[src/rtl/ssd_scan_controller_if.sv]
`default_nettype none
// ============================================================================
// Module      : ssd_scan_controller_if
// Description : Shadow-register update bus for the seven-segment scan
//               controller. The producer raises upd_req with data and
//               decimal points and holds them until upd_ack pulses.
// Revision    : 1.0 - initial release
// ============================================================================
interface ssd_scan_controller_if #(
    parameter int NUM_DIGITS = 4
) ();
    logic                      upd_req;
    logic [4*NUM_DIGITS-1:0]   upd_data;
    logic [NUM_DIGITS-1:0]     upd_dp;
    logic                      upd_ack;

    modport master (
        output upd_req,
        output upd_data,
        output upd_dp,
        input  upd_ack
    );

    modport slave (
        input  upd_req,
        input  upd_data,
        input  upd_dp,
        output upd_ack
    );
endinterface
`default_nettype wire

[src/rtl/ssd_scan_controller.sv]
`default_nettype none
// ============================================================================
// Module      : ssd_scan_controller
// Description : Time-multiplexed seven-segment digit scanner. Each digit is
//               lit for ON_CYCLES then followed by GAP_CYCLES of dead time.
//               New display data is double-buffered in shadow registers and
//               only taken at a frame boundary or while idle, so a frame
//               never mixes old and new data.
//               Optional feature macro: SSD_LEADING_ZERO_BLANK_EN
//               (leading-zero blanking of the upper digits).
// Revision    : 1.0 - initial release
// ============================================================================
module ssd_scan_controller #(
    parameter int NUM_DIGITS = 4,
    parameter int ON_CYCLES  = 50000,
    parameter int GAP_CYCLES = 500
) (
    input  wire logic                  clk_i,
    input  wire logic                  rst_n_i,
    input  wire logic                  enable_i,
    ssd_scan_controller_if.slave       upd,
    output logic [3:0]                 digit_num_o,
    output logic                       digit_dp_o,
    output logic [NUM_DIGITS-1:0]      anode_n_o,
    output logic                       frame_done_o
);

    localparam int CNT_MAX = (ON_CYCLES > GAP_CYCLES) ? ON_CYCLES : GAP_CYCLES;
    localparam int CNT_W   = $clog2(CNT_MAX + 1);
    localparam int IDX_W   = $clog2(NUM_DIGITS);

    localparam logic [CNT_W-1:0] ON_LAST  = CNT_W'(ON_CYCLES - 1);
    localparam logic [CNT_W-1:0] GAP_LAST = CNT_W'(GAP_CYCLES - 1);
    localparam logic [IDX_W-1:0] IDX_LAST = IDX_W'(NUM_DIGITS - 1);

    typedef enum logic [1:0] {
        S_IDLE = 2'd0,
        S_ON   = 2'd1,
        S_GAP  = 2'd2
    } state_t;

    state_t                  state_q, state_d;
    logic [CNT_W-1:0]        cnt_q, cnt_d;
    logic [IDX_W-1:0]        idx_q, idx_d;
    logic [4*NUM_DIGITS-1:0] shadow_num_q, shadow_num_d;
    logic [NUM_DIGITS-1:0]   shadow_dp_q, shadow_dp_d;
    logic                    lock_q, lock_d;
    logic                    ack_q, ack_d;
    logic                    frame_done_q, frame_done_d;
    logic [NUM_DIGITS-1:0]   anode_n_q, anode_n_d;
    logic [3:0]              digit_num_q, digit_num_d;
    logic                    digit_dp_q, digit_dp_d;

    logic                    w_load;
    logic                    w_lit;

    // Scan sequencing: IDLE -> ON(idx) -> GAP -> ON(idx+1) ...; disable aborts to IDLE.
    always_comb begin
        state_d = state_q;
        cnt_d   = cnt_q;
        idx_d   = idx_q;
        case (state_q)
            S_IDLE: begin
                if (enable_i) begin
                    state_d = S_ON;
                    cnt_d   = '0;
                    idx_d   = '0;
                end
            end
            S_ON: begin
                if (!enable_i) begin
                    state_d = S_IDLE;
                    cnt_d   = '0;
                    idx_d   = '0;
                end else if (cnt_q == ON_LAST) begin
                    state_d = S_GAP;
                    cnt_d   = '0;
                end else begin
                    cnt_d   = cnt_q + 1'b1;
                end
            end
            S_GAP: begin
                if (!enable_i) begin
                    state_d = S_IDLE;
                    cnt_d   = '0;
                    idx_d   = '0;
                end else if (cnt_q == GAP_LAST) begin
                    state_d = S_ON;
                    cnt_d   = '0;
                    idx_d   = (idx_q == IDX_LAST) ? '0 : idx_q + 1'b1;
                end else begin
                    cnt_d   = cnt_q + 1'b1;
                end
            end
            default: begin
                state_d = S_IDLE;
                cnt_d   = '0;
                idx_d   = '0;
            end
        endcase
    end

    // Frame-end detection and shadow load; a served request stays locked until upd_req drops.
    always_comb begin
        frame_done_d = (state_d == S_GAP) && (idx_d == IDX_LAST) && (cnt_d == GAP_LAST);
        w_load       = upd.upd_req && !lock_q && ((state_q == S_IDLE) || frame_done_d);
        shadow_num_d = w_load ? upd.upd_data : shadow_num_q;
        shadow_dp_d  = w_load ? upd.upd_dp   : shadow_dp_q;
        lock_d       = w_load || (lock_q && upd.upd_req);
        ack_d        = w_load;
    end

`ifdef SSD_LEADING_ZERO_BLANK_EN
    logic [NUM_DIGITS-1:0] w_blank;
    logic                  w_run;

    // Leading digits that are zero with no decimal point stay dark; digit 0 always lights.
    always_comb begin
        w_blank = '0;
        w_run   = 1'b1;
        for (int i = NUM_DIGITS - 1; i >= 1; i--) begin
            w_run      = w_run && (shadow_num_d[4*i +: 4] == 4'h0) && !shadow_dp_d[i];
            w_blank[i] = w_run;
        end
    end

    assign w_lit = !w_blank[idx_d];
`else
    assign w_lit = 1'b1;
`endif

    // Output values for the upcoming cycle; digit data holds outside ON so the decoder is stable.
    always_comb begin
        anode_n_d   = '1;
        digit_num_d = digit_num_q;
        digit_dp_d  = digit_dp_q;
        if (state_d == S_ON) begin
            digit_num_d = shadow_num_d[{idx_d, 2'b00} +: 4];
            digit_dp_d  = shadow_dp_d[idx_d];
            if (w_lit) begin
                anode_n_d[idx_d] = 1'b0;
            end
        end
    end

    // State and output registers with asynchronous active-low reset.
    always_ff @(posedge clk_i or negedge rst_n_i) begin
        if (!rst_n_i) begin
            state_q      <= S_IDLE;
            cnt_q        <= '0;
            idx_q        <= '0;
            shadow_num_q <= '0;
            shadow_dp_q  <= '0;
            lock_q       <= 1'b0;
            ack_q        <= 1'b0;
            frame_done_q <= 1'b0;
            anode_n_q    <= '1;
            digit_num_q  <= 4'h0;
            digit_dp_q   <= 1'b0;
        end else begin
            state_q      <= state_d;
            cnt_q        <= cnt_d;
            idx_q        <= idx_d;
            shadow_num_q <= shadow_num_d;
            shadow_dp_q  <= shadow_dp_d;
            lock_q       <= lock_d;
            ack_q        <= ack_d;
            frame_done_q <= frame_done_d;
            anode_n_q    <= anode_n_d;
            digit_num_q  <= digit_num_d;
            digit_dp_q   <= digit_dp_d;
        end
    end

    assign upd.upd_ack   = ack_q;
    assign frame_done_o  = frame_done_q;
    assign anode_n_o     = anode_n_q;
    assign digit_num_o   = digit_num_q;
    assign digit_dp_o    = digit_dp_q;

endmodule
`default_nettype wire

[src/flat_wrapper.sv]
// flat-port wrapper written by rule: the top's interface ports become plain ports
module ssd_scan_controller_flat 
#(
    parameter int NUM_DIGITS = 4,
    parameter int ON_CYCLES  = 50000,
    parameter int GAP_CYCLES = 500
)
  (clk_i, rst_n_i, enable_i, digit_num_o, digit_dp_o, anode_n_o, frame_done_o, upd_upd_req, upd_upd_data, upd_upd_dp, upd_upd_ack);
  ssd_scan_controller_if #(.NUM_DIGITS(NUM_DIGITS)) upd_i ();
  input  wire logic clk_i;
  input  wire logic rst_n_i;
  input  wire logic enable_i;
  output logic [3:0] digit_num_o;
  output logic digit_dp_o;
  output logic [NUM_DIGITS-1:0] anode_n_o;
  output logic frame_done_o;
  input wire logic [$bits(upd_i.upd_req)-1:0] upd_upd_req;
  input wire logic [$bits(upd_i.upd_data)-1:0] upd_upd_data;
  input wire logic [$bits(upd_i.upd_dp)-1:0] upd_upd_dp;
  output wire logic [$bits(upd_i.upd_ack)-1:0] upd_upd_ack;
  assign upd_i.upd_req = upd_upd_req;
  assign upd_i.upd_data = upd_upd_data;
  assign upd_i.upd_dp = upd_upd_dp;
  assign upd_upd_ack = upd_i.upd_ack;
  ssd_scan_controller #(.NUM_DIGITS(NUM_DIGITS), .ON_CYCLES(ON_CYCLES), .GAP_CYCLES(GAP_CYCLES)) u_core (.clk_i(clk_i), .rst_n_i(rst_n_i), .enable_i(enable_i), .upd(upd_i), .digit_num_o(digit_num_o), .digit_dp_o(digit_dp_o), .anode_n_o(anode_n_o), .frame_done_o(frame_done_o));
endmodule
[config.mk]
export PLATFORM = asap7
export DESIGN_NAME = ssd_scan_controller_flat
export DESIGN_NICKNAME = d
export VERILOG_FILES = /design/src/rtl/ssd_scan_controller_if.sv /design/src/rtl/ssd_scan_controller.sv /design/src/flat_wrapper.sv
export SDC_FILE = /design/constraint.sdc
export NUM_CORES = 1
export LEC_CHECK = 0
export ABC_AREA = 1
export BUFFER_PORTS_ARGS = -buffer_cell BUFx2_ASAP7_75t_R
export CELL_PAD_IN_SITES_DETAIL_PLACEMENT = 1
export CELL_PAD_IN_SITES_GLOBAL_PLACEMENT = 1
export CORE_AREA = 1.5 1.5 12.4 12.6
export CORNER = TC
export CTS_CLUSTER_DIAMETER = 15
export CTS_CLUSTER_SIZE = 40
export DETAILED_ROUTE_END_ITERATION = 12
export DIE_AREA = 0 0 13.9 14.1
export GPL_TIMING_DRIVEN = 0
export PLACE_DENSITY_LB_ADDON = 0.1
export SYNTH_ARGS = -nofsm -noshare
export SYNTH_HDL_FRONTEND = slang
export SYNTH_SLANG_ARGS = --single-unit
[constraint.sdc]
# times in ps, capacitances in fF
create_clock -name clk_i -period 570 [get_ports clk_i]
set_input_delay 57 -clock clk_i [delete_from_list [all_inputs] [get_ports clk_i]]
set_output_delay 57 -clock clk_i [all_outputs]
set_load 2 [all_outputs]
[asap7_excerpts/config.mk]
# Excerpt of asap7/config.mk
# The design's config.mk overrides what is set with ?=.
export DONT_USE_CELLS          = *x1p*_ASAP7* *xp*_ASAP7*
export DONT_USE_CELLS          += SDF* ICG*
export MIN_ROUTING_LAYER       ?= M2
export MIN_CLK_ROUTING_LAYER   ?= M4
export MAX_ROUTING_LAYER       ?= M7
[asap7_excerpts/tech.lef]
# Excerpt of asap7/lef/asap7_tech_1x_201209.lef
LAYER M1
  TYPE ROUTING ;
  DIRECTION VERTICAL ;
  PITCH 0.036 ;
  WIDTH 0.018 ;
END M1
LAYER M2
  TYPE ROUTING ;
  DIRECTION HORIZONTAL ;
  WIDTH 0.018 ;
  PITCH 0.045 0.036 ;
END M2
LAYER M3
  TYPE ROUTING ;
  DIRECTION VERTICAL ;
  PITCH 0.036 ;
  WIDTH 0.018 ;
END M3
LAYER M4
  TYPE ROUTING ;
  DIRECTION HORIZONTAL ;
  PITCH 0.048 ;
  WIDTH 0.024 ;
END M4
LAYER M5
  TYPE ROUTING ;
  DIRECTION VERTICAL ;
  PITCH 0.048 ;
  WIDTH 0.024 ;
END M5
LAYER M6
  TYPE ROUTING ;
  DIRECTION HORIZONTAL ;
  PITCH 0.064 ;
  WIDTH 0.032 ;
END M6
LAYER M7
  TYPE ROUTING ;
  DIRECTION VERTICAL ;
  PITCH 0.064 ;
  WIDTH 0.032 ;
  TYPE ROUTING ;
  DIRECTION VERTICAL ;
END M7
# Excerpt of asap7/lef/asap7sc7p5t_28_R_1x_220121a.lef
SITE asap7sc7p5t
  CLASS CORE ;
  SIZE 0.054 BY 0.270 ;
END asap7sc7p5t
[asap7_excerpts/setRC.tcl]
# Excerpt of asap7/setRC.tcl
# kohm/um and fF/um, for estimates until the routed wires are extracted.
set_layer_rc -layer M2 -resistance 4.62311E-02 -capacitance 1.84542E-01
set_layer_rc -layer M3 -resistance 3.63251E-02 -capacitance 1.53955E-01
set_layer_rc -layer M4 -resistance 2.03083E-02 -capacitance 1.89434E-01
set_layer_rc -layer M5 -resistance 1.93005E-02 -capacitance 1.71593E-01
set_layer_rc -layer M6 -resistance 1.18619E-02 -capacitance 1.76146E-01
set_layer_rc -layer M7 -resistance 1.25311E-02 -capacitance 1.47030E-01
set_wire_rc -signal -resistance 3.23151E-02 -capacitance 1.73323E-01
set_wire_rc -clock -resistance 5.13971E-02 -capacitance 1.44549E-01
[asap7_excerpts/cells.lib]
/* Parts of the Liberty data used for synthesis and timing (excerpt, values as in the source). It
   holds, for a selection of cell families, the type with the most instances after synthesis of the
   first run. Some cells of the worst setup path after synthesis of the first run are included. Some
   of that path's arcs have their delay table, with only the index points near the path's slews and
   loads. Units and nominal conditions, the same in each file, are given once. Everything else is
   left out. */
/* asap7/lib/NLDM/asap7sc7p5t_AO_RVT_TT_nldm_211120.lib.gz */
library (asap7sc7p5t_AO_RVT_TT_nldm_211120) {
  delay_model : table_lookup;
  capacitive_load_unit (1,ff);
  leakage_power_unit : "1pW";
  time_unit : "1ps";
  voltage_unit : "1V";
  input_threshold_pct_fall : 50;
  input_threshold_pct_rise : 50;
  nom_temperature : 25;
  nom_voltage : 0.7;
  output_threshold_pct_fall : 50;
  output_threshold_pct_rise : 50;
  slew_lower_threshold_pct_fall : 10;
  slew_lower_threshold_pct_rise : 10;
  slew_upper_threshold_pct_fall : 90;
  slew_upper_threshold_pct_rise : 90;
  operating_conditions (PVT_0P7V_25C) {
    process : 1;
    temperature : 25;
    voltage : 0.7;
  }
  lu_table_template (delay_template_7x7_x1) {
    variable_1 : input_net_transition;
    variable_2 : total_output_net_capacitance;
  }
  cell (AO21x1_ASAP7_75t_R) {
    area : 0.08748;
    pin (Y) {
      direction : output;
      function : "(A1 * A2) + (B)";
      max_capacitance : 46.08;
      timing () {
        related_pin : "A1";
        timing_sense : positive_unate;
        timing_type : combinational;
        cell_rise (delay_template_7x7_x1) {
          index_1 ("40, 80");
          index_2 ("0.72, 1.44");
          values ( \
            "23.2077, 26.5691", \
            "27.6701, 31.1322" \
          );
        }
      }
    }
    pin (A1) {
      direction : input;
      capacitance : 0.556025;
      rise_capacitance : 0.556025;
      fall_capacitance : 0.547479;
    }
    pin (A2) {
      direction : input;
      capacitance : 0.57002;
      rise_capacitance : 0.57002;
      fall_capacitance : 0.56961;
    }
    pin (B) {
      direction : input;
      capacitance : 0.570737;
      rise_capacitance : 0.56451;
      fall_capacitance : 0.570737;
    }
  }
  cell (AOI21x1_ASAP7_75t_R) {
    area : 0.11664;
    leakage_power () {
      value : 126.959;
    }
    pin (Y) {
      direction : output;
      function : "(!A1 * !B) + (!A2 * !B)";
      max_capacitance : 23.04;
    }
    pin (A1) {
      direction : input;
      capacitance : 1.11252;
      rise_capacitance : 1.09883;
      fall_capacitance : 1.11252;
    }
    pin (A2) {
      direction : input;
      capacitance : 0.963289;
      rise_capacitance : 0.963289;
      fall_capacitance : 0.962465;
    }
    pin (B) {
      direction : input;
      capacitance : 1.13437;
      rise_capacitance : 1.13437;
      fall_capacitance : 1.1324;
    }
  }
}
/* asap7/lib/NLDM/asap7sc7p5t_INVBUF_RVT_TT_nldm_220122.lib.gz */
library (asap7sc7p5t_INVBUF_RVT_TT_nldm_211120) {
  lu_table_template (delay_template_7x7_x1) {
    variable_1 : input_net_transition;
    variable_2 : total_output_net_capacitance;
  }
  cell (BUFx12f_ASAP7_75t_R) {
    area : 0.26244;
    pin (Y) {
      direction : output;
      function : "A";
      max_capacitance : 368.64;
      timing () {
        related_pin : "A";
        timing_sense : positive_unate;
        timing_type : combinational;
        cell_rise (delay_template_7x7_x1) {
          index_1 ("20, 40, 80, 160");
          index_2 ("11.52, 23.04");
          values ( \
            "22.7676, 27.2723", \
            "27.7024, 32.2982", \
            "34.5034, 39.1339", \
            "43.5814, 48.4611" \
          );
        }
      }
    }
    pin (A) {
      direction : input;
      capacitance : 2.34288;
      rise_capacitance : 2.34288;
      fall_capacitance : 2.34141;
    }
  }
  cell (INVx1_ASAP7_75t_R) {
    area : 0.04374;
    leakage_power () {
      value : 51.1588;
    }
    pin (Y) {
      direction : output;
      function : "!A";
      max_capacitance : 46.08;
    }
    pin (A) {
      direction : input;
      capacitance : 0.619928;
      rise_capacitance : 0.619928;
      fall_capacitance : 0.619647;
    }
  }
  cell (INVx2_ASAP7_75t_R) {
    area : 0.05832;
    pin (Y) {
      direction : output;
      function : "!A";
      max_capacitance : 92.16;
      timing () {
        related_pin : "A";
        timing_sense : negative_unate;
        timing_type : combinational;
        cell_fall (delay_template_7x7_x1) {
          index_1 ("20, 40, 80");
          index_2 ("1.44, 2.88, 5.76");
          values ( \
            "9.59509, 12.9774, 18.1067", \
            "12.5998, 17.2747, 24.2315", \
            "16.4394, 22.9061, 32.6405" \
          );
        }
      }
    }
    pin (A) {
      direction : input;
      capacitance : 1.19281;
      rise_capacitance : 1.19281;
      fall_capacitance : 1.19161;
    }
  }
}
/* asap7/lib/NLDM/asap7sc7p5t_OA_RVT_TT_nldm_211120.lib.gz */
library (asap7sc7p5t_OA_RVT_TT_nldm_211120) {
  lu_table_template (delay_template_7x7_x1) {
    variable_1 : input_net_transition;
    variable_2 : total_output_net_capacitance;
  }
  cell (OAI21x1_ASAP7_75t_R) {
    area : 0.11664;
    leakage_power () {
      value : 140.085;
    }
    pin (Y) {
      direction : output;
      function : "(!A1 * !A2) + (!B)";
      max_capacitance : 46.08;
      timing () {
        related_pin : "A2";
        timing_sense : negative_unate;
        timing_type : combinational;
        cell_rise (delay_template_7x7_x1) {
          index_1 ("10, 20");
          index_2 ("2.88, 5.76, 11.52");
          values ( \
            "20.1832, 31.3675, 53.6559", \
            "22.8561, 34.0502, 56.3046" \
          );
        }
      }
    }
    pin (A1) {
      direction : input;
      capacitance : 1.1124;
      rise_capacitance : 1.1124;
      fall_capacitance : 1.09705;
    }
    pin (A2) {
      direction : input;
      capacitance : 0.952497;
      rise_capacitance : 0.952497;
      fall_capacitance : 0.952422;
    }
    pin (B) {
      direction : input;
      capacitance : 1.25069;
      rise_capacitance : 1.24855;
      fall_capacitance : 1.25069;
    }
  }
}
/* asap7/lib/NLDM/asap7sc7p5t_SEQ_RVT_TT_nldm_220123.lib */
library (asap7sc7p5t_SEQ_RVT_TT_nldm_220123) {
  lu_table_template (delay_template_7x7) {
    variable_1 : input_net_transition;
    variable_2 : total_output_net_capacitance;
  }
  cell (DFFASRHQNx1_ASAP7_75t_R) {
    area : 0.37908;
    leakage_power () {
      value : 288.555;
    }
    pin (QN) {
      direction : output;
      function : "IQN";
      max_capacitance : 46.08;
      timing () {
        related_pin : "CLK";
        timing_sense : non_unate;
        timing_type : rising_edge;
        cell_rise (delay_template_7x7) {
          index_1 ("5, 10");
          index_2 ("2.88, 5.76");
          values ( \
            "65.0016, 79.1087", \
            "66.7304, 80.8384" \
          );
        }
      }
    }
    pin (CLK) {
      direction : input;
      capacitance : 0.462899;
      rise_capacitance : 0.462899;
      fall_capacitance : 0.461096;
    }
    pin (D) {
      direction : input;
      capacitance : 0.561679;
      rise_capacitance : 0.561679;
      fall_capacitance : 0.558755;
    }
    pin (RESETN) {
      direction : input;
      capacitance : 0.73979;
      rise_capacitance : 0.73979;
      fall_capacitance : 0.737324;
    }
    pin (SETN) {
      direction : input;
      capacitance : 1.07945;
      rise_capacitance : 1.07724;
      fall_capacitance : 1.07945;
    }
    ff (IQN,IQNN) {
      clear : "!SETN";
      clocked_on : "CLK";
      next_state : "!D";
      preset : "!RESETN";
    }
  }
}
/* asap7/lib/NLDM/asap7sc7p5t_SIMPLE_RVT_TT_nldm_211120.lib.gz */
library (asap7sc7p5t_SIMPLE_RVT_TT_nldm_211120) {
  lu_table_template (delay_template_7x7_x1) {
    variable_1 : input_net_transition;
    variable_2 : total_output_net_capacitance;
  }
  cell (NAND2x1_ASAP7_75t_R) {
    area : 0.08748;
    pin (Y) {
      direction : output;
      function : "(!A) + (!B)";
      max_capacitance : 46.08;
      timing () {
        related_pin : "A";
        timing_sense : negative_unate;
        timing_type : combinational;
        cell_fall (delay_template_7x7_x1) {
          index_1 ("10, 20");
          index_2 ("0.72, 1.44, 2.88");
          values ( \
            "8.81233, 10.9406, 15.108", \
            "10.6367, 13.1409, 17.5877" \
          );
        }
      }
    }
    pin (A) {
      direction : input;
      capacitance : 0.990183;
      rise_capacitance : 0.990183;
      fall_capacitance : 0.953971;
    }
    pin (B) {
      direction : input;
      capacitance : 0.990331;
      rise_capacitance : 0.988843;
      fall_capacitance : 0.990331;
    }
  }
  cell (NOR2x1_ASAP7_75t_R) {
    area : 0.08748;
    leakage_power () {
      value : 82.0628;
    }
    pin (Y) {
      direction : output;
      function : "(!A * !B)";
      max_capacitance : 46.08;
    }
    pin (A) {
      direction : input;
      capacitance : 1.00136;
      rise_capacitance : 0.963743;
      fall_capacitance : 1.00136;
    }
    pin (B) {
      direction : input;
      capacitance : 1.01718;
      rise_capacitance : 1.01718;
      fall_capacitance : 1.01471;
    }
  }
  cell (NOR3x1_ASAP7_75t_R) {
    area : 0.16038;
    pin (Y) {
      direction : output;
      function : "(!A * !B * !C)";
      max_capacitance : 46.08;
      timing () {
        related_pin : "B";
        timing_sense : negative_unate;
        timing_type : combinational;
        cell_rise (delay_template_7x7_x1) {
          index_1 ("10, 20");
          index_2 ("0.72, 1.44");
          values ( \
            "12.7864, 15.692", \
            "15.1788, 18.3247" \
          );
        }
      }
    }
    pin (A) {
      direction : input;
      capacitance : 1.31584;
      rise_capacitance : 1.31584;
      fall_capacitance : 1.31276;
    }
    pin (B) {
      direction : input;
      capacitance : 1.27821;
      rise_capacitance : 1.22697;
      fall_capacitance : 1.27821;
    }
    pin (C) {
      direction : input;
      capacitance : 1.2352;
      rise_capacitance : 1.17855;
      fall_capacitance : 1.2352;
    }
  }
}
# Yosys cells after proc, flatten, opt, wreduce, memory -nomap -nowiden
# Cells that the tools add are included.
[totals]
regBits = 52
in_bits = 24
elab_cells = 61
[op_classes]
n_addsub = 2
magnitude_cmp = 2
eq_ne = 9
shifts = 1
mux = 25
n_bitwise = 1
reduce_logical = 10
[ops]
columns = ["operator", "count"]
rows = [
  ["$mux 16", 6],
  ["$pmux 16 s3", 1],
  ["$eq 16x9->1 const B", 2],
  ["$mux 2", 10],
  ["$add 16x1->16 const B", 1],
  ["$eq 16x16->1 const B", 1],
  ["$shiftx 16x5->4", 1],
  ["$pmux 2 s3", 2],
  ["$eq 2x2->1 const B", 4],
  ["$mux 4", 2],
  ["$logic_and 1x1->1", 6],
  ["$eq 2x1->1 const B", 2],
  ["$not 4->4", 1],
  ["$lt 2x3->1 const B", 1],
  ["$add 2x1->2 const B", 1],
  ["$bmux 1 s2", 1],
  ["$demux 1 s2", 1],
  ["$ge 2x1->1 const B", 1],
  ["$logic_not 2->1", 1],
  ["$logic_or 1x1->1", 2],
  ["$mux 1", 2],
  ["$logic_not 1->1", 1],
]

# Longest topological paths before layout
# Gate-level depths: netlist of the first run.
[depth]
word_depth = 13
ltp_mapped = 19
depth_no_buf = 18

# Worst setup path before layout of the first run
# No wires, ideal clock.
[synth_timing]
path_kind = "flip-flop to flip-flop"
start = "reg u_core.cnt_q[6]"
end = "reg u_core.digit_dp_q (netlist: u_core.digit_dp_o)"
arrival_ps = 426.7
required_ps = 546.4
setup_slack_ps = 119.7
stages_incl_launch_ff = 18
n_path_buf = 2
synth_period_minus_slack_ps = 450.3
cell_sequence = "DFFASRHQNx1 NOR2x2 NAND2x2 NOR2x2 AOI21x1 INVx2 NAND2x2 AO21x1 BUFx3 INVx1 NOR3x1 NAND2x1 OAI21x1 BUFx12f AOI21x1 OAI21x1 NAND3x1 AOI21x1"
[synth_via]
word_cells_on_any_way = 28
classes_between = "add/sub (1); eq/ne (6); mux (17); reduce/logical (4)"
[synth_lines]
columns = ["element", "line_no", "rtl"]
rows = [
  ["from (decl)", "ssd_scan_controller.sv:43", "logic [CNT_W-1:0] cnt_q, cnt_d;"],
  ["from (signal assigned)", "ssd_scan_controller.sv:162", "cnt_q <= cnt_d;"],
  ["$eq 16x9->1 / $eq 16x16->1 (equally long branches)", "ssd_scan_controller.sv:87, ssd_scan_controller.sv:75", ""],
  ["$mux 16, on equally long branches", "ssd_scan_controller.sv:87, ssd_scan_controller.sv:75", ""],
  ["$mux 16, on equally long branches", "ssd_scan_controller.sv:83, ssd_scan_controller.sv:71", ""],
  ["$pmux 16 s3 (*)", "ssd_scan_controller.sv:62", "case (state_q)"],
  ["via u_core.cnt_d[5]", "ssd_scan_controller.sv:43", ""],
  ["$eq 16x9->1 (*)", "ssd_scan_controller.sv:105", "frame_done_d = (state_d == S_GAP) && (idx_d == IDX_LAST) && (cnt_d == GAP_LAST);"],
  ["$logic_and 1x1->1 (*)", "ssd_scan_controller.sv:105", ""],
  ["$logic_or 1x1->1 (*)", "ssd_scan_controller.sv:106", "w_load = upd.upd_req && !lock_q && ((state_q == S_IDLE) || frame_done_d);"],
  ["$logic_and 1x1->1 (*)", "ssd_scan_controller.sv:106", ""],
  ["$mux 4 (*)", "ssd_scan_controller.sv:108", "shadow_dp_d = w_load ? upd.upd_dp : shadow_dp_q;"],
  ["$bmux 1 s2 (*)", "ssd_scan_controller.sv:139", "digit_dp_d = shadow_dp_d[idx_d];"],
  ["$mux 1 (not written as such) (*)", "ssd_scan_controller.sv:139", ""],
  ["to (signal assigned)", "ssd_scan_controller.sv:171", "digit_dp_q <= digit_dp_d;"],
  ["to (decl)", "ssd_scan_controller.sv:52", "logic digit_dp_q, digit_dp_d;"],
]
# The timed path passes the listed nets; every way through them passes the cells marked *. The select of a mux whose other input is x is not followed.
# A chain may end at the register's enable or synchronous reset.

# Worst setup path in the final report of the first run
[layout_timing]
start = "reg u_core.cnt_q[0]"
end = "reg u_core.digit_dp_q (netlist: u_core.digit_dp_o)"
[layout_via]
word_cells_on_any_way = 28
classes_between = "add/sub (1); eq/ne (6); mux (17); reduce/logical (4)"
[layout_lines]
columns = ["element", "line_no"]
rows = [
  ["$add 16x1->16, or another cell as far along", "ssd_scan_controller.sv:79, ssd_scan_controller.sv:92"],
  ["$mux 16, on equally long branches", "ssd_scan_controller.sv:87, ssd_scan_controller.sv:75"],
  ["$mux 16, on equally long branches", "ssd_scan_controller.sv:83, ssd_scan_controller.sv:71"],
  ["$pmux 16 s3 (*)", "ssd_scan_controller.sv:62"],
  ["via u_core.cnt_d[0]", "ssd_scan_controller.sv:43"],
  ["$eq 16x9->1 (*)", "ssd_scan_controller.sv:105"],
  ["$logic_and 1x1->1 (*)", "ssd_scan_controller.sv:105"],
  ["$logic_or 1x1->1 (*)", "ssd_scan_controller.sv:106"],
  ["$logic_and 1x1->1 (*)", "ssd_scan_controller.sv:106"],
  ["$mux 4 (*)", "ssd_scan_controller.sv:108"],
  ["$bmux 1 s2 (*)", "ssd_scan_controller.sv:139"],
  ["$mux 1 (not written as such) (*)", "ssd_scan_controller.sv:139"],
]
# Marked as above.

# Use of the excerpt's cells after synthesis of the first run
[synth_cells_by_type]
columns = ["lib_cell", "count", "total_area_um2"]
rows = [
  ["INVx1", 81, 3.543],
  ["NOR2x1", 55, 4.811],
  ["DFFASRHQNx1", 52, 19.712],
  ["OAI21x1", 44, 5.132],
  ["AOI21x1", 43, 5.016],
  ["NAND2x1", 43, 3.762],
  ["NOR3x1", 13, 2.085],
  ["AO21x1", 6, 0.525],
  ["INVx2", 3, 0.175],
  ["BUFx12f", 1, 0.262],
  ["other types (21)", 87, 11.460],
  ["total", 428, 56.483],
]

# Worst setup path after synthesis of the first run, arc by arc
# No wires, ideal clock.
[synth_path_start]
path_kind = "flip-flop to flip-flop"
launch_clk_at_ps = 0.0
[synth_path_arcs]
columns = ["lib_cell", "pins", "edge_in_out", "input_transition_ps", "fanout", "output_load_fF", "cell_delay_ps"]
rows = [
  ["DFFASRHQNx1", "CLK -> QN", "rise -> rise", 0.0, 4, 4.98, 73.5],
  ["NOR2x2", "A -> Y", "rise -> fall", 56.7, 3, 2.95, 25.2],
  ["NAND2x2", "A -> Y", "fall -> rise", 25.9, 3, 5.14, 25.4],
  ["NOR2x2", "A -> Y", "rise -> fall", 32.0, 4, 3.11, 20.1],
  ["AOI21x1", "A1 -> Y", "fall -> rise", 20.9, 2, 2.33, 20.2],
  ["INVx2", "A -> Y", "rise -> fall", 30.1, 4, 5.05, 19.7],
  ["NAND2x2", "A -> Y", "fall -> rise", 23.0, 10, 9.50, 33.1],
  ["AO21x1", "A1 -> Y", "rise -> rise", 49.6, 1, 0.63, 23.9],
  ["BUFx3", "A -> Y", "rise -> rise", 11.1, 4, 2.77, 19.7],
  ["INVx1", "A -> Y", "rise -> fall", 12.6, 1, 1.28, 10.4],
  ["NOR3x1", "B -> Y", "fall -> rise", 11.8, 1, 0.99, 14.3],
  ["NAND2x1", "A -> Y", "rise -> fall", 18.2, 1, 0.95, 11.1],
  ["OAI21x1", "A2 -> Y", "fall -> rise", 11.2, 6, 7.16, 37.1],
  ["BUFx12f", "A -> Y", "rise -> rise", 68.2, 10, 17.99, 35.1],
  ["AOI21x1", "A2 -> Y", "rise -> fall", 20.7, 2, 2.10, 15.5],
  ["OAI21x1", "A1 -> Y", "fall -> rise", 22.1, 1, 1.29, 18.0],
  ["NAND3x1", "A -> Y", "rise -> fall", 22.8, 1, 0.96, 11.9],
  ["AOI21x1", "A2 -> Y", "fall -> rise", 16.1, 1, 0.56, 12.5],
]
[synth_path_end]
arrival_ps = 426.7
required_ps = 546.4
setup_slack_ps = 119.7

==> impl_metrics.env, run 1 <==
export IMPL_critPathArrivalTime_ps=546
export IMPL_num_rows=40
export IMPL_finalCritPeriodShare_pct=88.19
export IMPL_dp_cells=593
export IMPL_cpMostUsedCell="AOI21x1"
export IMPL_ant_nets=0
export IMPL_io_buffers=34
export IMPL_yosys_area_share_simple_pct=32.63
export IMPL_grt_pass1_vias=3754
export IMPL_cts_sinks=52
export IMPL_critPathLaunchType="flop"
export IMPL_tightest_slew_ps=240.4
export IMPL_path_buf_inv=2
export IMPL_synth_seq_cells=52
export IMPL_maxSlewViolCount=0
export IMPL_synth_compound_area_share_pct=19.46
export IMPL_grt_overflow=0
export IMPL_n_antenna_cell=0
export IMPL_initial_core_util_pct=48.18
export IMPL_synth_xor_area_share_pct=3.691
export IMPL_hold_path_startpoint="upd_upd_data[3]"
export IMPL_power_density_nw_per_um2=5229
export IMPL_drc=0
export IMPL_critPathSlowestCell="DFFASRHQNx1"
export IMPL_cp_max_fo=10
export IMPL_critical_path_top_delay_family="simple AND/OR/NAND/NOR gates"
export IMPL_drtIter0Drc=44
export IMPL_grt_first_pass_wirelength_um=1871
export IMPL_finalClockSkew_ps=4.796
export IMPL_numCtsBuffers=5
export IMPL_synth_comb_area_leader="simple AND/OR/NAND/NOR gates"
export IMPL_yosysWarningCount=1
export IMPL_cts_repair_resized=0
export IMPL_fin_cells=601
export IMPL_syn_inst=428
export IMPL_hold_path_end="u_core.shadow_num_q[3]$_DFF_PN0_"
export IMPL_wl_per_cell_um=1.899
export IMPL_path_class="flop to flop"
export IMPL_synth_fa_ha_area_share_pct=0
export IMPL_boundaryPins=35
export IMPL_drive_gt1_share_pct=21.31
export IMPL_die_y_um=14.10
export IMPL_final_cell_area_um2=64.62
export IMPL_syn_area_um2=56.48
export IMPL_synth_seq_area_share_pct=34.90
export IMPL_cts_htree_levels=2
export IMPL_cts_hold_buf=0
export IMPL_r2r_start="u_core.cnt_q[0]$_DFF_PN0_"
export IMPL_cts_tree="built"
export IMPL_hold_viol_final=0
export IMPL_syn_avg_cell_area_um2=0.1320
export IMPL_finalCriticalPeriod_ps=502.7
export IMPL_coreArea_um2=117.2
export IMPL_die_x_um=13.90
export IMPL_grt_use_total_pct=7.414
export IMPL_max_stage_delay_ps=85
export IMPL_crit_required_ps=613
export IMPL_rr_worst_depth=17
export IMPL_max_cap_violations=0
export IMPL_crit_path_end_kind="flop"
export IMPL_cts_buffer_depth=2
export IMPL_dieArea_um2=196.0
export IMPL_setup_viol=0
export IMPL_min_path_cells=3
export IMPL_holdCritPathClass="input pin to flop"
export IMPL_peakVddDrop_v=0.002593
export IMPL_setup_tns_ps=0
export IMPL_status="complete, no violations"
export IMPL_wl_um=1141
export IMPL_route_vias_total=3707
export IMPL_p_leak_uw=0.04550
export IMPL_grt_max_degree=53
export IMPL_rsz0062_at_grt="no"
export IMPL_fmax_mhz=1989
export IMPL_r2r_slack_ps=67
export IMPL_crit_start="u_core.cnt_q[0]$_DFF_PN0_"
export IMPL_timing_slew_headroom_pct=24.87
export IMPL_area_delta_synth_final_pct=14.40
export IMPL_vias_per_cell=6.168
export IMPL_dp_hpwl_um=902
export IMPL_worstReg2RegEnd="u_core.digit_dp_o$_DFFE_PN0P_"
export IMPL_fin_nets=544
export IMPL_clk_latency_ps=60
export IMPL_place_congestion=0.5401
export IMPL_yosysUniqueCellTypes=31
export IMPL_ctsRootBufferMaster="BUFx4"
export IMPL_cts_setup_buffers=0
export IMPL_placed_cell_area_um2=63.53
export IMPL_clk_pin_slew_ps=31
export IMPL_crit_chain="NOR2x2 > NAND2x2 > NOR2x2 > NAND3x1 > AOI21x1 > BUFx6f > AOI21x1 > NAND2x2 > NOR2x1 > NAND2x1 > NOR2x1 > AOI21x1 > BUFx3 > OAI21x1 > AOI21x1 > OAI21x1 > AOI21x1"
export IMPL_first_pass_iters=3
cells in the mapped netlist:
master | number | area, um^2
OR3x1 | 2 | 0.1750
OR2x2 | 1 | 0.08748
INVx2 | 3 | 0.1750
BUFx6f | 2 | 0.2916
NAND3x1 | 7 | 1.123
XNOR2x2 | 1 | 0.1604
AND2x2 | 11 | 0.9623
AND4x1 | 4 | 0.4082
DFFASRHQNx1 | 52 | 19.71
BUFx2 | 5 | 0.3645
AND3x1 | 6 | 0.5249
AOI21x1 | 43 | 5.016
BUFx3 | 4 | 0.3499
INVx1 | 81 | 3.543
NOR2x1 | 55 | 4.811
AO21x1 | 6 | 0.5249
AND5x1 | 1 | 0.1166
XOR2x2 | 12 | 1.925
OA21x2 | 2 | 0.2041
AND2x4 | 3 | 0.4374
BUFx12f | 1 | 0.2624
NOR2x2 | 7 | 1.021
NAND2x1 | 43 | 3.762
NAND2x2 | 10 | 1.458
TIEHIx1 | 1 | 0.04374
AO32x1 | 1 | 0.1166
NOR3x1 | 13 | 2.085
BUFx5 | 1 | 0.1166
NAND3x2 | 5 | 1.458
OAI21x1 | 44 | 5.132
BUFx4f | 1 | 0.1166
how the worst max path moves through the flow:
stage	to	slack, ps	depth (start not counted)
after detailed placement	u_core.digit_num_o[2]$_DFFE_PN0P_	68	17
after global placement	u_core.digit_num_o[1]$_DFFE_PN0P_	73	17
after global routing	u_core.digit_dp_o$_DFFE_PN0P_	43	17
after CTS	u_core.digit_num_o[3]$_DFFE_PN0P_	67	17
after floorplan	u_core.digit_dp_o$_DFFE_PN0P_	120	17
final	u_core.digit_dp_o$_DFFE_PN0P_	67	17
metrics by stage:
stage | power (uW) | utilization (%) | setup slack (ps) | hold slack [ps]
after global placement | 266.7 | 54.19 | 72.99 | 66.03
after floorplan | 242.5 | - | 119.7 | 30.33
after global routing | 351.1 | 55.12 | 42.95 | 12.18
after CTS | 339.8 | 55.12 | 66.89 | 14.45
after detailed placement | 269.2 | 54.19 | 67.64 | 67.10
final | 337.9 | 55.12 | 67.33 | 14.54
registers in the layout, indices dropped and copies added, names as in the netlist:
name	flops
u_core.state_q	2
u_core.shadow_num_q	16
u_core.idx_q	2
u_core.frame_done_o	1
u_core.cnt_q	16
u_core.shadow_dp_q	4
u_core.digit_num_o	4
u_core.lock_q	1
u_core.anode_n_o	4
u_core.digit_dp_o	1
u_core.upd.upd_ack	1
cells in the final DEF, fill, tap and decap left out:
master	n
BUFx4f	1
BUFx4	5
AO21x1	6
AOI21x1	43
AND3x1	6
AND2x4	3
TIEHIx1	52
NAND2x1	43
AND2x2	11
BUFx6f	2
NOR3x1	13
OAI21x1	44
AND5x1	1
AO32x1	1
OA21x2	2
INVx2	3
BUFx12f	1
NOR2x2	7
DFFASRHQNx1	52
BUFx5	1
BUFx3	4
BUFx8	1
AND4x1	4
BUFx10	2
INVx1	81
NAND3x1	7
XNOR2x2	1
NAND3x2	5
BUFx2	39
OR2x2	1
XOR2x2	12
OR3x1	2
NAND2x2	10
NOR2x1	55
cell type report:
type | instances | area [um^2]
multi-input combinational | 277 | 31.51
sequential | 52 | 19.71
tap | 80 | 2.333
fill | 846 | 52.60
buffer | 14 | 1.502
tie | 52 | 2.274
clock buffer | 8 | 1.094
timing repair buffer | 34 | 2.479
inverter | 84 | 3.718
metal layers:
layer  track usage (%)  routed length, um
M7                   0                  0
M6                   0                  0
M5               1.524                 24
M4               1.884                 55
M3               17.34                641
M2               14.84                419
power by group:
group          total, uW  internal, uW  switching [uW]
Sequential           127           117            10.4
Combinational        138          47.8            90.2
Clock               72.5          36.5            36.0
kinds of logic (layout without fill, tap and decap cells):
logic type | after synthesis | count (layout)
AOI/OAI and AO/OA | 96 | 96
DFF | 52 | 52
xor gates and xnor gates | 13 | 13
buffers and inverters | 98 | 140
other | 1 | 52
and+or+nand+nor | 168 | 168
worst min-delay path: stages:
cell and delay [ps]:
BUFx2 17, NAND2x2 12, NAND2x1 8
No activity file was read; power rests on OpenSTA's default activity.
==> inputs of run 2 (changes only) <==
--- a/config.mk
+++ b/config.mk
@@ -17,6 +17,7 @@
 export DIE_AREA = 0 0 13.9 14.1
 export GPL_TIMING_DRIVEN = 0
 export PLACE_DENSITY_LB_ADDON = 0.1
+export REMOVE_ABC_BUFFERS = 1
 export SYNTH_ARGS = -nofsm -noshare
 export SYNTH_HDL_FRONTEND = slang
 export SYNTH_SLANG_ARGS = --single-unit
==> impl_metrics.env, run 2 (synthesis gave the netlist of run 1 again) <==
export IMPL_crit_path_end_kind="flop"
export IMPL_combPwrFrac_pct=41.8
export IMPL_crit_start="u_core.cnt_q[0]$_DFF_PN0_"
export IMPL_grt_first_pass_wirelength_um=1822
export IMPL_wl_um=1094
export IMPL_max_stage_delay_ps=84
export IMPL_clk_latency_ps=61
export IMPL_area_delta_synth_final_pct=14.17
export IMPL_p_switching_uw=137.3
export IMPL_final_common_cell="INVx1"
export IMPL_numCtsBuffers=5
export IMPL_fill_cells=860
export IMPL_final_cell_mix="81 x INVx1, 55 x NOR2x1, 52 x DFFASRHQNx1, 52 x TIEHIx1, 44 x OAI21x1"
export IMPL_cts_htree_levels=2
export IMPL_hold_slack_ps=15.30
export IMPL_maxSlewViolCount=0
export IMPL_num_rows=40
export IMPL_r2r_start="u_core.cnt_q[0]$_DFF_PN0_"
export IMPL_final_util_pct=55.01
export IMPL_cts_buffer_depth=2
export IMPL_timing_slew_headroom_pct=14.13
export IMPL_critPathArrivalTime_ps=585
export IMPL_wl_per_cell_um=1.832
export IMPL_holdCritPathClass="input pin to flop"
export IMPL_fmax_mhz=1906
export IMPL_finalCritPeriodShare_pct=92.06
export IMPL_crit_chain="NOR2x2 > NAND2x2 > NOR2x2 > NAND2x1 > INVx2 > NAND2x1 > NOR2x1 > OAI21x1 > AND2x4 > INVx1 > NAND2x1 > NOR2x1 > AOI21x1 > BUFx10 > NOR2x2 > NAND2x2 > AOI21x1 > OAI21x1 > AOI21x1"
export IMPL_critPathSlowestCell="DFFASRHQNx1"
export IMPL_reg_top3="u_core.cnt_q: 16 flops, u_core.shadow_num_q: 16 flops"
export IMPL_peakVddDrop_v=0.002021
export IMPL_rr_worst_depth=19
export IMPL_critical_path_top_delay_family="simple AND/OR/NAND/NOR gates"
export IMPL_boundaryPins=35
export IMPL_grt_overflow=0
export IMPL_clk_pin_slew_ps=32
export IMPL_drtIter0Drc=50
export IMPL_top_layer="M5"
export IMPL_drt_m2_wl_um=387
export IMPL_r2r_slack_ps=45
export IMPL_setup_ws_ps=45.24
export IMPL_route_vias_total=3681
export IMPL_dieArea_um2=196.0
export IMPL_power_density_nw_per_um2=5186
export IMPL_initial_core_util_pct=48.18
export IMPL_place_congestion=0.5184
export IMPL_coreArea_um2=117.2
export IMPL_grt_max_degree=53
export IMPL_cts_sinks=52
export IMPL_drive_gt1_share_pct=20.89
export IMPL_switching_share_pct=41.06
export IMPL_drc=0
export IMPL_hold_path_startpoint="upd_upd_req"
export IMPL_io_buffers=34
export IMPL_fin_nets=540
export IMPL_cp_max_fo=11
export IMPL_seq_power_share_pct=38.1
export IMPL_cp_depth=19
export IMPL_finalCriticalPeriod_ps=524.8
export IMPL_status="complete, no violations"
export IMPL_cts_tree="built"
export IMPL_finalClockSkew_ps=4.867
export IMPL_cell_internal_pwr_uw=197.1
export IMPL_clockPowerShare_pct=20.1
export IMPL_critPathLaunchType="flop"
export IMPL_first_pass_iters=2
export IMPL_grt_use_total_pct=7.171
export IMPL_path_class="flop to flop"
export IMPL_setup_tns_ps=0
export IMPL_die_y_um=14.10
export IMPL_rsz0062_at_grt="no"
export IMPL_n_antenna_cell=0
export IMPL_path_buf_inv=3
export IMPL_dr_wl_m4_um=64
export IMPL_max_cap_violations=0
export IMPL_ant_nets=0
export IMPL_die_x_um=13.90
export IMPL_setup_viol=0
export IMPL_tightest_slew_ps=274.8
export IMPL_dpl_worst_slack_ps=-23.17
export IMPL_crit_required_ps=630
export IMPL_grt_pass1_vias=3805
export IMPL_hold_viol_final=0
export IMPL_p_leak_uw=0.04513
export IMPL_ctsRootBufferMaster="BUFx4"
export IMPL_vias_per_cell=6.166
export IMPL_min_path_cells=2
export IMPL_routed_wl_m3_um=617
export IMPL_dp_hpwl_um=847.2
## run 2: power by group through the flow
stage / logic (uW) / registers [uW] / clock network, uW
3_3_place_gp: 131 / 130 / 0
2_1_floorplan: 108 / 129 / 0
3_5_place_dp: 136 / 130 / 0
5_1_grt: 149 / 129 / 71.8
6_report: 140 / 127 / 67.2
4_1_cts: 140 / 127 / 68.7
## run 2: final cells by class
cell class / count / area (um^2) / area share, %
Inverter: 84 / 3.718 / 5.765
Tap cell: 80 / 2.333 / 3.617
Timing Repair Buffer: 44 / 3.878 / 6.014
Clock inverter: 1 / 0.1166 / 0.1809
Tie cell: 52 / 2.274 / 3.527
Sequential cell: 52 / 19.71 / 30.57
Clock buffer: 7 / 0.8894 / 1.379
Multi-Input combinational cell: 277 / 31.57 / 48.95
## run 2: per-stage QoR
stage          area, um^2  total power, uW  instances
5_1_grt             64.49            348.9        597
4_1_cts             64.02            335.8        593
3_3_place_gp        62.02            261.1        579
2_1_floorplan       57.21            237.2        465
3_5_place_dp        62.43            266.2        581
6_report            64.49            334.4        597
## run 2: per-layer routing
layer  global-route usage, %  up-vias
M5                     1.503        0
M2                     13.68     2101
M7                         0        -
M6                         0        0
M3                     17.08      112
M4                     2.145       22
M1                         -     1446
## run 2: timing repair
action                                  4_1_cts  5_1_grt
endpoints found under the setup margin        5        5
gates resized for setup                       0        1
setup buffers                                 4        4
pin swaps                                     1        0
hold buffers                                  0        0
## run 2: path summary, 6_finish.rpt
path / to
worst max-delay path: u_core.digit_num_o[2]$_DFFE_PN0P_
worst min-delay path: u_core.lock_q$_DFF_PN0_
worst max register to register: u_core.digit_num_o[2]$_DFFE_PN0P_
worst min register to register: u_core.shadow_num_q[3]$_DFF_PN0_
max in group asynchronous: u_core.anode_n_o[2]$_DFF_PN1_
min in group asynchronous: u_core.digit_num_o[1]$_DFFE_PN0P_
==> inputs of run 3 (changes only) <==
--- a/config.mk
+++ b/config.mk
@@ -9,12 +9,11 @@
 export BUFFER_PORTS_ARGS = -buffer_cell BUFx2_ASAP7_75t_R
 export CELL_PAD_IN_SITES_DETAIL_PLACEMENT = 1
 export CELL_PAD_IN_SITES_GLOBAL_PLACEMENT = 1
-export CORE_AREA = 1.5 1.5 12.4 12.6
+export CORE_AREA = 1.5 1.5 14 11.1
 export CORNER = TC
-export CTS_CLUSTER_DIAMETER = 15
 export CTS_CLUSTER_SIZE = 40
 export DETAILED_ROUTE_END_ITERATION = 12
-export DIE_AREA = 0 0 13.9 14.1
+export DIE_AREA = 0 0 15.5 12.6
 export GPL_TIMING_DRIVEN = 0
 export PLACE_DENSITY_LB_ADDON = 0.1
 export REMOVE_ABC_BUFFERS = 1
==> impl_metrics.env, run 3 (synthesis gave the netlist of run 1 again) <==
export IMPL_status="complete, no violations"
export IMPL_ff_latch_area_um2=19.71
export IMPL_drc=0
export IMPL_groute_layer_m4_usage_pct=1.789
export IMPL_setup_viol=0
export IMPL_fmax_mhz=1895
export IMPL_max_cap_violations=0
export IMPL_rsz0062_at_grt="no"
export IMPL_ctsRootBufferMaster="BUFx4"
export IMPL_boundaryPins=35
export IMPL_coreArea_um2=117.9
export IMPL_clk_latency_ps=62
export IMPL_grt_max_degree=53
export IMPL_critPathLaunchType="flop"
export IMPL_use_m3_pct=13.14
export IMPL_num_rows=35
export IMPL_routed_wl_m3_um=519
export IMPL_area_delta_synth_final_pct=13.45
export IMPL_n_antenna_cell=0
export IMPL_grt_pass1_vias=3618
export IMPL_route_vias_total=3736
export IMPL_holdCritPathClass="input pin to flop"
export IMPL_wl_per_cell_um=1.935
export IMPL_fill_cells=861
export IMPL_hold_viol_final=0
export IMPL_finalClockSkew_ps=4.889
export IMPL_drtIter0Drc=35
export IMPL_use_m2_pct=18.45
export IMPL_die_x_um=15.50
export IMPL_finalCritPeriodShare_pct=92.58
export IMPL_wl_um=1140
export IMPL_reg_top3="u_core.cnt_q: 16 flops, u_core.shadow_num_q: 16 flops"
export IMPL_vias_per_cell=6.343
export IMPL_io_buffers=34
export IMPL_dieArea_um2=195.3
export IMPL_cp_max_fo=11
export IMPL_die_y_um=12.60
export IMPL_total_power_uw=325.1
export IMPL_final_util_pct=54.36
export IMPL_grt_use_total_pct=7.151
export IMPL_crit_required_ps=626
export IMPL_timing_slew_headroom_pct=14.64
export IMPL_peakVddDrop_v=0.001661
export IMPL_dr_wl_m4_um=64
export IMPL_drive_gt1_share_pct=21.19
export IMPL_multi_input_area_um2=31.57
export IMPL_top_usage_layer="M2"
export IMPL_first_pass_iters=3
export IMPL_drt_m2_wl_um=529
export IMPL_cts_sinks=52
export IMPL_cts_tree="built"
export IMPL_tightest_slew_ps=273.2
export IMPL_numCtsBuffers=5
export IMPL_finalCriticalPeriod_ps=527.7
export IMPL_cts_buffer_depth=2
export IMPL_path_class="flop to flop"
export IMPL_cts_htree_levels=2
export IMPL_ant_nets=0
export IMPL_p_leak_uw=0.04486
export IMPL_fin_nets=542
export IMPL_initial_core_util_pct=47.92
export IMPL_crit_path_end_kind="flop"
export IMPL_final_common_cell="INVx1"
export IMPL_grt_first_pass_wirelength_um=1817
export IMPL_power_density_nw_per_um2=5073
export IMPL_grt_overflow=0
export IMPL_critPathArrivalTime_ps=584
export IMPL_place_congestion=0.5344
export IMPL_maxSlewViolCount=0
export IMPL_final_cell_mix="81 x INVx1, 55 x NOR2x1, 52 x DFFASRHQNx1, 52 x TIEHIx1, 44 x OAI21x1"
export IMPL_dp_hpwl_um=870.1
export IMPL_clk_pin_slew_ps=33
==> run 3: power by group <==
part / internal (uW) / switching (uW)
registers: 117 / 9.96
logic: 50.0 / 90.0
clock network: 19.8 / 38.5
total: 187 / 138
==> run 3: repair_timing <==
action / CTS / global route
setup endpoints to repair: 5 / 5
setup buffers: 5 / 5
hold buffers: 0 / 0
gates cloned: 0 / 0
pin swaps: 1 / 0
resized for setup: 0 / 1
==> run 3: area by class of cell <==
class | count | share of cell area [%]
multi-input cells | 277 | 49.26
flip-flops and latches | 52 | 30.76
repair buffers | 46 | 6.234
inverters | 84 | 5.802
tie cells | 52 | 3.549
well taps | 70 | 3.185
clock buffers | 6 | 0.9101
clock inverters | 2 | 0.2958
==> run 3: worst paths after layout <==
kind | from | endpoint | slack, ps | cells past startpoint
worst max-delay path | u_core.cnt_q[4]$_DFF_PN0_ | u_core.digit_num_o[1]$_DFFE_PN0P_ | 42 | 18
worst min-delay path | upd_upd_req | u_core.lock_q$_DFF_PN0_ | 11 | 2
worst max register to register | u_core.cnt_q[4]$_DFF_PN0_ | u_core.digit_num_o[1]$_DFFE_PN0P_ | 42 | 18
worst min register to register | u_core.shadow_num_q[7]$_DFF_PN0_ | u_core.shadow_num_q[7]$_DFF_PN0_ | 65 | 3
max in group asynchronous | rst_n_i | u_core.anode_n_o[2]$_DFF_PN1_ | 429 | 1
min in group asynchronous | rst_n_i | u_core.cnt_q[6]$_DFF_PN0_ | 43 | 1
==> run 3: through the flow <==
| step | setup TNS [ps] | cells | setup WS [ps] | instance area (um^2) | hold slack (ps) |
|---|---|---|---|---|---|
| 2_1_floorplan | -26.57 | 465 | -5.314 | 57.21 | 30.33 |
| 3_3_place_gp | -1179 | 569 | -98.07 | 61.73 | 66.30 |
| 3_5_place_dp | -124.3 | 571 | -25.55 | 62.14 | 66.77 |
| 4_1_cts | 0 | 584 | 22.70 | 63.53 | 11.42 |
| 5_1_grt | 0 | 589 | 19.55 | 64.08 | 11.00 |
| 6_report | 0 | 589 | 42.28 | 64.08 | 11.24 |
==> run 3: critical path: stages, from the launching register on <==
cell	delay, ps
DFFASRHQNx1	89
NOR2x1	32
NAND2x2	28
NOR2x2	22
AOI21x1	22
INVx2	22
NAND2x2	38
AOI21x1	34
INVx1	18
AOI21x1	12
NAND2x1	14
NOR2x1	14
AOI21x1	20
BUFx10	30
NOR2x2	32
NAND2x2	30
AOI21x1	15
OAI21x1	21
AOI21x1	13
==> run 3: layer usage <==
layer,part of all wire [%],vias up
M3,46,118
M6,0,0
M7,0,-
M4,5.6,28
M5,2.3,0
M2,46,2140
M1,-,1450
